<file path="src/rtl/fifo_traffic_gen.sv">
// Multi-channel FIFO traffic generator/checker: per-channel counter or LFSR
// streams written to a tpc FIFO and verified on return from an fpc FIFO.

module fifo_traffic_gen_seq #(
  parameter int WIDTH = 64,
  parameter int CH    = 0
) (
  input  logic             clock_i,
  input  logic             reset_n_i,
  input  logic             enable_i,
  input  logic             mode_i,
  input  logic [31:0]      count_i,
  input  logic [3:0]       throttle_i,
  input  logic             avail_i,
  output logic             strobe_o,
  output logic [WIDTH-1:0] word_o,
  output logic             done_o,
  output logic             start_o
);
  localparam logic [1:0] IDLE = 2'd0, RUN = 2'd1, GAP = 2'd2, DONE = 2'd3;
  localparam logic [31:0] SEED = 32'hFFFF_FFFF ^ 32'(CH);

  logic [1:0]       state_q, state_d;
  logic             en_q;
  logic             mode_q, mode_d;
  logic [31:0]      count_q, count_d, k_q, k_d, lfsr_q, lfsr_d;
  logic [3:0]       gap_q, gap_d;
  logic             last_q, last_d;
  logic [WIDTH-1:0] word_q, word_d;
  logic [31:0]      k_inc, lfsr_inc;
  logic             last_word;

  function automatic logic [31:0] lfsr_step(input logic [31:0] s);
    return (s >> 1) ^ (s[0] ? 32'h8020_0003 : 32'h0);
  endfunction

  function automatic logic [WIDTH-1:0] make_word(input logic m, input logic [31:0] k,
                                                 input logic [31:0] l);
    if (m) return {(WIDTH/32){l}};
    return {8'(CH), (WIDTH-8)'(k)};
  endfunction

  assign strobe_o  = (state_q == RUN) & avail_i;
  assign done_o    = (state_q == DONE);
  assign start_o   = enable_i & ~en_q & (state_q == IDLE);
  assign word_o    = word_q;
  assign k_inc     = k_q + 32'd1;
  assign lfsr_inc  = lfsr_step(lfsr_q);
  assign last_word = (count_q != 32'd0) && (k_inc == count_q);

  always_comb begin
    state_d = state_q;
    mode_d  = mode_q;
    count_d = count_q;
    k_d     = k_q;
    lfsr_d  = lfsr_q;
    gap_d   = gap_q;
    last_d  = last_q;
    word_d  = word_q;
    case (state_q)
      IDLE: if (start_o) begin
        mode_d  = mode_i;
        count_d = count_i;
        k_d     = 32'd0;
        lfsr_d  = SEED;
        last_d  = 1'b0;
        word_d  = make_word(mode_i, 32'd0, SEED);
        state_d = RUN;
      end
      RUN: if (strobe_o) begin
        k_d    = k_inc;
        lfsr_d = lfsr_inc;
        last_d = last_word;
        word_d = make_word(mode_q, k_inc, lfsr_inc);
        if (throttle_i != 4'd0) begin
          gap_d   = throttle_i;
          state_d = GAP;
        end else if (last_word) begin
          state_d = DONE;
        end
      end
      GAP: begin
        if (gap_q <= 4'd1) state_d = last_q ? DONE : RUN;
        else               gap_d   = gap_q - 4'd1;
      end
      default: ;
    endcase
    // Dropping enable aborts from any state; only a fresh rising edge restarts.
    if (!enable_i) state_d = IDLE;
  end

  always_ff @(posedge clock_i or negedge reset_n_i) begin
    if (!reset_n_i) begin
      state_q <= IDLE;
      en_q    <= 1'b0;
      mode_q  <= 1'b0;
      count_q <= 32'd0;
      k_q     <= 32'd0;
      lfsr_q  <= SEED;
      gap_q   <= 4'd0;
      last_q  <= 1'b0;
      word_q  <= '0;
    end else begin
      state_q <= state_d;
      en_q    <= enable_i;
      mode_q  <= mode_d;
      count_q <= count_d;
      k_q     <= k_d;
      lfsr_q  <= lfsr_d;
      gap_q   <= gap_d;
      last_q  <= last_d;
      word_q  <= word_d;
    end
  end
endmodule

module fifo_traffic_gen #(
  parameter int CHANNELS = 2,
  parameter int WIDTH    = 64,
  parameter int CW       = 16
) (
  input  logic                      clock_i,
  input  logic                      reset_n_i,
  input  logic [CHANNELS-1:0]       enable_i,
  input  logic [CHANNELS-1:0]       mode_i,
  input  logic [31:0]               count_i,
  input  logic [3:0]                throttle_i,
  input  logic [CHANNELS-1:0]       tpc_ready_i,
  output logic [CHANNELS-1:0]       tpc_write_o,
  output logic [CHANNELS*WIDTH-1:0] tpc_data_o,
  input  logic [CHANNELS-1:0]       fpc_valid_i,
  output logic [CHANNELS-1:0]       fpc_read_o,
  input  logic [CHANNELS*WIDTH-1:0] fpc_data_i,
  output logic [CHANNELS-1:0]       tx_done_o,
  output logic [CHANNELS-1:0]       rx_done_o,
  output logic [CHANNELS-1:0]       error_o,
  output logic [CHANNELS*CW-1:0]    error_count_o
);
  genvar gi;
  generate
    for (gi = 0; gi < CHANNELS; gi++) begin : g_ch
      logic [WIDTH-1:0] exp_word;
      logic             gen_start, chk_start, mismatch;
      logic             err_q, err_d;
      logic [CW-1:0]    ecnt_q, ecnt_d;

      fifo_traffic_gen_seq #(.WIDTH(WIDTH), .CH(gi)) u_gen (
        .clock_i(clock_i), .reset_n_i(reset_n_i), .enable_i(enable_i[gi]),
        .mode_i(mode_i[gi]), .count_i(count_i), .throttle_i(throttle_i),
        .avail_i(tpc_ready_i[gi]), .strobe_o(tpc_write_o[gi]),
        .word_o(tpc_data_o[gi*WIDTH +: WIDTH]), .done_o(tx_done_o[gi]),
        .start_o(gen_start)
      );

      fifo_traffic_gen_seq #(.WIDTH(WIDTH), .CH(gi)) u_chk (
        .clock_i(clock_i), .reset_n_i(reset_n_i), .enable_i(enable_i[gi]),
        .mode_i(mode_i[gi]), .count_i(count_i), .throttle_i(throttle_i),
        .avail_i(fpc_valid_i[gi]), .strobe_o(fpc_read_o[gi]),
        .word_o(exp_word), .done_o(rx_done_o[gi]),
        .start_o(chk_start)
      );

      assign mismatch = fpc_read_o[gi] & (fpc_data_i[gi*WIDTH +: WIDTH] != exp_word);

      always_comb begin
        err_d  = err_q;
        ecnt_d = ecnt_q;
        if (gen_start | chk_start) begin
          err_d  = 1'b0;
          ecnt_d = '0;
        end else if (mismatch) begin
          err_d = 1'b1;
          if (ecnt_q != {CW{1'b1}}) ecnt_d = ecnt_q + 1'b1;
        end
      end

      always_ff @(posedge clock_i or negedge reset_n_i) begin
        if (!reset_n_i) begin
          err_q  <= 1'b0;
          ecnt_q <= '0;
        end else begin
          err_q  <= err_d;
          ecnt_q <= ecnt_d;
        end
      end

      assign error_o[gi]                = err_q;
      assign error_count_o[gi*CW +: CW] = ecnt_q;
    end
  endgenerate
endmodule

</file>
<file path="config.mk">
export PLATFORM = asap7
export DESIGN_NAME = fifo_traffic_gen
export DESIGN_NICKNAME = d
export VERILOG_FILES = /design/src/rtl/fifo_traffic_gen.sv
export SDC_FILE = /design/constraint.sdc
export NUM_CORES = 2
export LEC_CHECK = 0
export BUFFER_PORTS_ARGS = -buffer_cell BUFx4_ASAP7_75t_R
export CAP_MARGIN = 5
export CORE_MARGIN = 1
export CORE_UTILIZATION = 55
export CORNER = TC
export CTS_CLUSTER_SIZE = 25
export DETAILED_ROUTE_END_ITERATION = 8
export GPL_TIMING_DRIVEN = 0
export HOLD_SLACK_MARGIN = 12.0
export PLACE_DENSITY = 0.79
export SYNTH_ARGS = -nofsm -noshare
export SYNTH_HDL_FRONTEND = slang
export SYNTH_SLANG_ARGS = --single-unit
</file>
<file path="constraint.sdc">
# times in ps, capacitances in fF
create_clock -name clock_i -period 454 [get_ports clock_i]
set_clock_uncertainty 10 [all_clocks]
set_input_delay 68.1 -clock clock_i [delete_from_list [all_inputs] [get_ports clock_i]]
set_output_delay 68.1 -clock clock_i [all_outputs]
set_load 0.5 [all_outputs]
</file>
Word level (Yosys, flattened, before mapping) --
Cells that the tools add are included.
Storage, ports and cells: register bits after elaboration 708, bits in latches 0, RAM bits 0, ROM bits 0, input bits 174, output and inout bits 170, logic and storage cells 314, memories 0
Operators by class: add/subtract/negate cells 10, $mul 0, divide/modulo/power cells 0, $lt $le $gt $ge 4, eq/ne operators 56, shift-type cells 0, muxes and demuxes 143, bitwise gates (word level) 20, reductions and logical operators 43
Operators with widths (number):
- two-way mux 64 bit | 22
- two-way mux 32 bit | 20
- one-hot mux 32 bit (2 select lines) | 8
- one-hot mux 64 bit (2 select lines) | 4
- adder 32 x 1 -> 32 bit (second input constant) | 4
- == test 32 bit | 4
- inequality test 64 bit | 2
- nonzero test 32 bit | 4
- bitwise XOR 31 x 32 -> 32 bit | 4
- two-way mux 16 bit | 6
- two-way mux 2 bit | 28
- two-way mux 4 bit | 9
- two-way mux 1 bit | 34
- adder 16 x 1 -> 16 bit (second input constant) | 2
- inequality test 16 bit (second input constant) | 2
- one-hot mux 4 bit (2 select lines) | 4
- inequality test 3 x 2 -> 1 bit (second input constant) | 8
- one-hot mux 2 bit (3 select lines) | 4
- nonzero test 2 bit | 12
- inequality test 2 bit (second input constant) | 11
- AND reduction 5 bit | 4
- == test 2 bit (second input constant) | 8
- <= comparator 4 x 1 -> 1 bit (second input constant) | 4
- inequality test 4 x 1 -> 1 bit (second input constant) | 4
- other kinds (16) | 64

Logic depth before layout (Yosys ltp) --
word-level depth 8, mapped depth 12, depth with buffers taken out 10

Cells and area by module --
Synthesis repeated with hierarchy kept, for this count alone.
Unflattened totals: cell total of the unflattened synthesis 3810, area, all modules 576.289 um2
By module, submodules not included:
- fifo_traffic_gen_seq at g_ch[0].u_chk ... | instances 2, cells each 865, area an instance 130.826 um2, seq. area each 64.065 um2
- fifo_traffic_gen_seq at g_ch[1].u_chk | instances 1, cells each 859, area an instance 131.555 um2, seq. area each 64.065 um2
- fifo_traffic_gen_seq at g_ch[1].u_gen | instances 1, cells each 842, area an instance 128.771 um2, seq. area each 64.065 um2
- fifo_traffic_gen | instances 1, cells each 379, area an instance 54.310 um2, seq. area each 12.889 um2

Least setup slack after synthesis --
Ideal clock, no wire load.
path kind register to register, start point register g_ch[1].u_gen.k_q[1], end point register g_ch[1].u_gen.last_q, library setup time 26.8 ps, arrival 481.8 ps, data required time 417.2 ps, slack -64.6 ps, stages on the path, launching flop included 13, buffers on the path 3, clock period less this slack 518.6 ps, cells stage by stage DFFASRHQNx1 -> OR5x1 -> BUFx2 -> OR2x2 -> BUFx2 -> BUFx2 -> OR3x1 -> OA211x2 -> OR3x1 -> OR4x1 -> OR5x1 -> OR4x1 -> OAI22x1
Between the ends: longest elaborated chain between the ends 5
RTL lines:
- start: declaration | RTL line 26 | logic [31:0] count_q, count_d, k_q, k_d, lfsr_q, lfsr_d;
- start signal: assignment | RTL line 108 | k_q <= k_d;
- adder 32 x 1 -> 32 bit | RTL line 47 | assign k_inc = k_q + 32'd1;
- == test 32 bit | RTL line 49 | assign last_word = (count_q != 32'd0) && (k_inc == count_q);
- logical AND 1 bit | RTL line 49
- two-way mux 1 bit | RTL line 70 | RUN: if (strobe_o) begin
- one-hot mux 1 bit (2 select lines) | RTL line 60 | case (state_q)
- end signal: assignment | RTL line 111 | last_q <= last_d;
- end: declaration | RTL line 28 | logic last_q, last_d;
No other way between the ends. The select of a mux whose other input is x is not followed. A chain may end at the register's enable or synchronous reset.

Worst setup path in the final report --
start point register g_ch[0].u_gen.k_q[18], end point register g_ch[0].u_gen.state_q[0]
Between the ends: longest elaborated chain between the ends 5
RTL lines:
- start: declaration | RTL line 26
- start signal: assignment | RTL line 108
- adder 32 x 1 -> 32 bit | RTL line 47
- == test 32 bit | RTL line 49
- logical AND 1 bit | RTL line 49
- inequality test 4 x 2 -> 1 bit (no line)
- AND reduction 5 bit (no line)
- end signal: assignment | RTL line 104 | state_q <= state_d;
- end: declaration | RTL line 23 | logic [1:0] state_q, state_d;
No other way between the ends.

==> flow_results.org <==
** Worst hold path
- Hold Path Class :: in2reg
- The worst hold path terminates at g_ch[1].u_chk.count_q[16].
- Worst min-delay path startpoint :: count_i[16]
- Hold Path Depth :: 3

** Floorplanning
- The initial utilization of the core area, before any placement, comes to 0.554.
- The initialized floorplan defines 118 standard-cell rows.
- From bottom edge to top edge, the die measures 34.0 um.
- The die covers 1160 um2.
- In this run the standard cell core region covers 1020 um2.
- 344 I/O pins were placed.
- Chip width :: 34.0 um

** Yosys
- Share of async-settable or async-resettable flops after synthesis :: 1.00
- Leading cell types by total area after synthesis :: DFFASRHQNx1_ASAP7_75t_R, XNOR2x2_ASAP7_75t_R, AO21x1_ASAP7_75t_R
- Library cell with the highest instance count after synthesis :: DFFASRHQNx1_ASAP7_75t_R
- Dominant register cell in the synthesized netlist :: DFFASRHQNx1_ASAP7_75t_R
- Register bit count reported by yosys :: 708
- After synthesis, the netlist uses 41 different library cells.
- Of the post-synthesis cell area, the dominant cell type holds 0.477.
- Synth warn :: 1
- Average instance area after synthesis :: 0.154 um2
- Synthesis produced a netlist whose cell count is 3647.
- Of all cell types, the one taking the most synthesized area is DFFASRHQNx1_ASAP7_75t_R.
- Sequential cell area fraction in the yosys report :: 0.477
- Synthesized cell area :: 563 um2
- Most instantiated cells after synthesis :: DFFASRHQNx1_ASAP7_75t_R, AO21x1_ASAP7_75t_R, INVx1_ASAP7_75t_R, XNOR2x2_ASAP7_75t_R, BUFx2_ASAP7_75t_R

** Route
- Via total after detailed routing :: 42172
- Per-cell routed wire length :: 2.66 um
- For this run, design rule violations remaining after detail routing come to 0.
- In the routed layout, each cell is associated on average with a via count of 8.01.
- The detailed router finished its first iteration with 1173 violations.
- The count of nets left with antenna violations once routing finished came out at 0.
- Number of optimization iterations in the first detailed-route pass :: 4
- Routed wire length :: 14.0 mm

** Power and ir drop
- The share of total power dissipated in the clock network is 0.206.
- For this design the ratio of total power to cell area is 9830 nW/um2.
- The share of total power dissipated in combinational logic is 0.383.
- Of the total power, the share spent switching nets is 0.351.
- Switching component of the power :: 2.33 mW
- Sequential share of power :: 0.411
- Total power :: 6.65 mW
- In this run the static leakage power is 501 nW.
- Cell internal power was estimated by the tool at 4.32 mW.
- The worst-case IR drop observed on VDD is 6.13 mV.

** Setup path
- Library cell appearing most often on the critical path :: OR4x1_ASAP7_75t_R
- The critical path is of the reg2reg type.
- Setup slack of the worst register-to-register path :: -43 ps
- For the worst flop-to-flop path, the logic depth is 10.
- The critical path goes through BUFx2, OR4x1, OR4x1, OR3x2, XOR2x2, XNOR2x2, OR5x1, OR4x2, AND4x1, OR3x1.
- Among all stages on the critical path, the largest delay is contributed by OR4x1_ASAP7_75t_R.
- STA classifies the critical path startpoint as a flip-flop.
- The worst register-to-register path ends at g_ch[0].u_gen.state_q[0].
- Worst path max stage delay :: 59 ps
- Reg2reg start :: g_ch[0].u_gen.k_q[18]
- Of all nets on the critical path, the largest fanout is 7.
- Data arrival time of the worst path :: 574 ps
- Endpoint kind of the worst setup timing path :: flip-flop
- Data on the critical path is required at its endpoint by 531 ps.

** GRT
- Summed over all layers, the global routing overflow is 0.
- In the global route stage, overall resource usage came out at 0.142.
- The via count of the first global-routing pass is 36058.
- First-pass GRT wire length :: 20.9 mm
- Entering global routing, the biggest net connects 119 pins.

** STA
- Number of endpoints failing setup at the final stage :: 7
- Headroom to the max-slew limit came out at -0.148.
- For this run, the top clock speed supported by timing is 2010 MHz.
- Setup repair after global routing could not meet its margin everywhere.
- Worst hold slack :: 17.1 ps
- Of the available clock period, the critical path in the final layout requires 1.09.
- Least-Margin Pin Slew :: 367 ps
- After layout, the minimum clock period comes to 497 ps.
- The final hold violation count was 0.
- Max-slew violation total from the final report :: 46
- Minimum setup slack in the final design :: -42.8 ps

** Run status
- Violations in the final reports :: slew limit, setup timing
- Result of the run :: finished with violations

** CTS
- Clock-pin slew on the worst setup and hold paths :: 19 ps
- The cell sitting at the root of the clock tree is a BUFx8_ASAP7_75t_R.
- For the worst-skew pair, the clock arrives at the later sink with an insertion delay of 101 ps.
- Counting every sink on the clock net gives 708.
- CTS built an H-tree with a depth of 2.
- Largest buffer count on any clock path :: 3
- TritonCTS built the clock tree.
- TritonCTS buffer count :: 39

** Final layout
- Layout-stage area growth over the synthesis result :: 20.2%
- Share of cells above drive strength 1 :: 0.301
- 0 antenna diodes ended up in the layout.
- Layout net count :: 5116
- For this run, the share of the core covered by cells in the final layout is 0.666.

** Placement
- Routability-driven placement congestion ratio :: 0.601
- Once detailed placement completed, the half-perimeter wirelength came to 10.5 mm.
- Pre-CTS worst setup slack :: -81.0 ps
- Count of input and output buffers :: 341

** Flow run
- Max Cap Viol :: 0
-- layout make-up --
cell class,instances,area [um2]
well taps,296,8.63
inverters,363,16.0
fillers,5142,340
plain buffers,234,19.3
flip-flops and latches,708,268
repair buffers,562,55.3
clock buffers,58,15.1
clock inverters,12,1.57
tie cells,708,31.0
multi-input cells,2326,262
-- registers in the layout (all words and copies together) (netlist names), 4 cells and up --
register            flops
g_ch.u_gen.state_q      4
g_ch.u_chk.word_o     128
g_ch.u_chk.lfsr_q      64
g_ch.u_chk.state_q      4
g_ch.u_gen.lfsr_q      64
g_ch.u_chk.k_q         64
g_ch.u_chk.count_q     64
g_ch.u_gen.word_o     128
g_ch.u_gen.gap_q        8
g_ch.u_gen.k_q         64
g_ch.u_chk.gap_q        8
g_ch.ecnt_q            32
g_ch.u_gen.count_q     64
-- worst max-delay path, delay by kind of cell (launching register included) --
| family | cells | cell delay, ps |
|---|---|---|
| buffers and inverters | 1 | 32 |
| AND/OR/NAND/NOR | 7 | 305 |
| XOR/XNOR | 2 | 76 |
| flip-flops | 1 | 55 |
-- worst max-delay path by stage --
stage	from	end	slack, ps	depth (start not counted)
detailed placement	g_ch[0].u_gen.k_q[4]	g_ch[0].u_gen.state_q[1]	-81	12
floorplan	g_ch[0].u_gen.k_q[2]	g_ch[0].u_gen.state_q[1]	-40	12
CTS	g_ch[0].u_gen.k_q[4]	g_ch[0].u_gen.state_q[0]	-60	13
finish	g_ch[0].u_gen.k_q[18]	g_ch[0].u_gen.state_q[0]	-43	10
global route	g_ch[0].u_gen.k_q[4]	g_ch[0].u_gen.state_q[1]	-51	10
global placement	reset_n_i	g_ch[1].u_chk.lfsr_q[17]	-768	1
-- layer usage --
layer / wire, um / part of all wire / track usage / vias up
M5: 441 / 0.031 / 0.0308 / 0
M4: 1990 / 0.14 / 0.0286 / 310
M7: 0 / 0 / 0 / -
M2: 4660 / 0.33 / 0.353 / 23684
M1: - / - / - / 14598
M3: 6930 / 0.49 / 0.286 / 3580
M6: 0 / 0 / 0 / 0
-- through the flow --
step	instance area, um2	instances	TNS, ps
2_1_floorplan	594	4354	-184
3_3_place_gp	638	4991	-282086
3_5_place_dp	641	4997	-2222
4_1_cts	673	5217	-241
5_1_grt	677	5267	-232
6_report	677	5267	-193
-- repair_timing --
action / CTS / global route
endpoints found under the hold margin: 227 / 16
setup endpoints to repair: 119 / 15
pin swaps: 38 / 43
hold buffers: 92 / 12
gates cloned: 1 / 0
setup buffers: 61 / 49
-- cell families (layout without fill, tap and decap cells) --
kind of cell	count (synthesis)	after routing	synth area share
compound gates	1194	1194	0.238
simple gates	840	840	0.141
flops	708	708	0.477
buf+inv	612	1229	0.0609
xor+xnor	292	292	0.0832
other cells	1	708	0.0000777
-- power by group through the flow --
stage	Combinational, mW	Clock, mW	Sequential, mW
after floorplan	1.85	0	2.67
after global placement	2.41	0	2.78
after detailed placement	2.45	0	2.77
after CTS	2.52	1.37	2.73
after global routing	2.66	1.42	2.76
final	2.55	1.37	2.73
-- cell usage in the layout, fill, tap and decap left out, drive strengths merged, types with 122 or more instances in the layout --
master / netlist / layout
BUF: 249 / 854
AO21: 364 / 364
OR3: 122 / 122
TIEHI: 1 / 708
OA21: 149 / 149
OAI21: 216 / 216
XNOR2: 249 / 249
DFFASRHQN: 708 / 708
NOR2: 200 / 200
AOI21: 141 / 141
INV: 363 / 373
(Power assumes the default switching activity.)
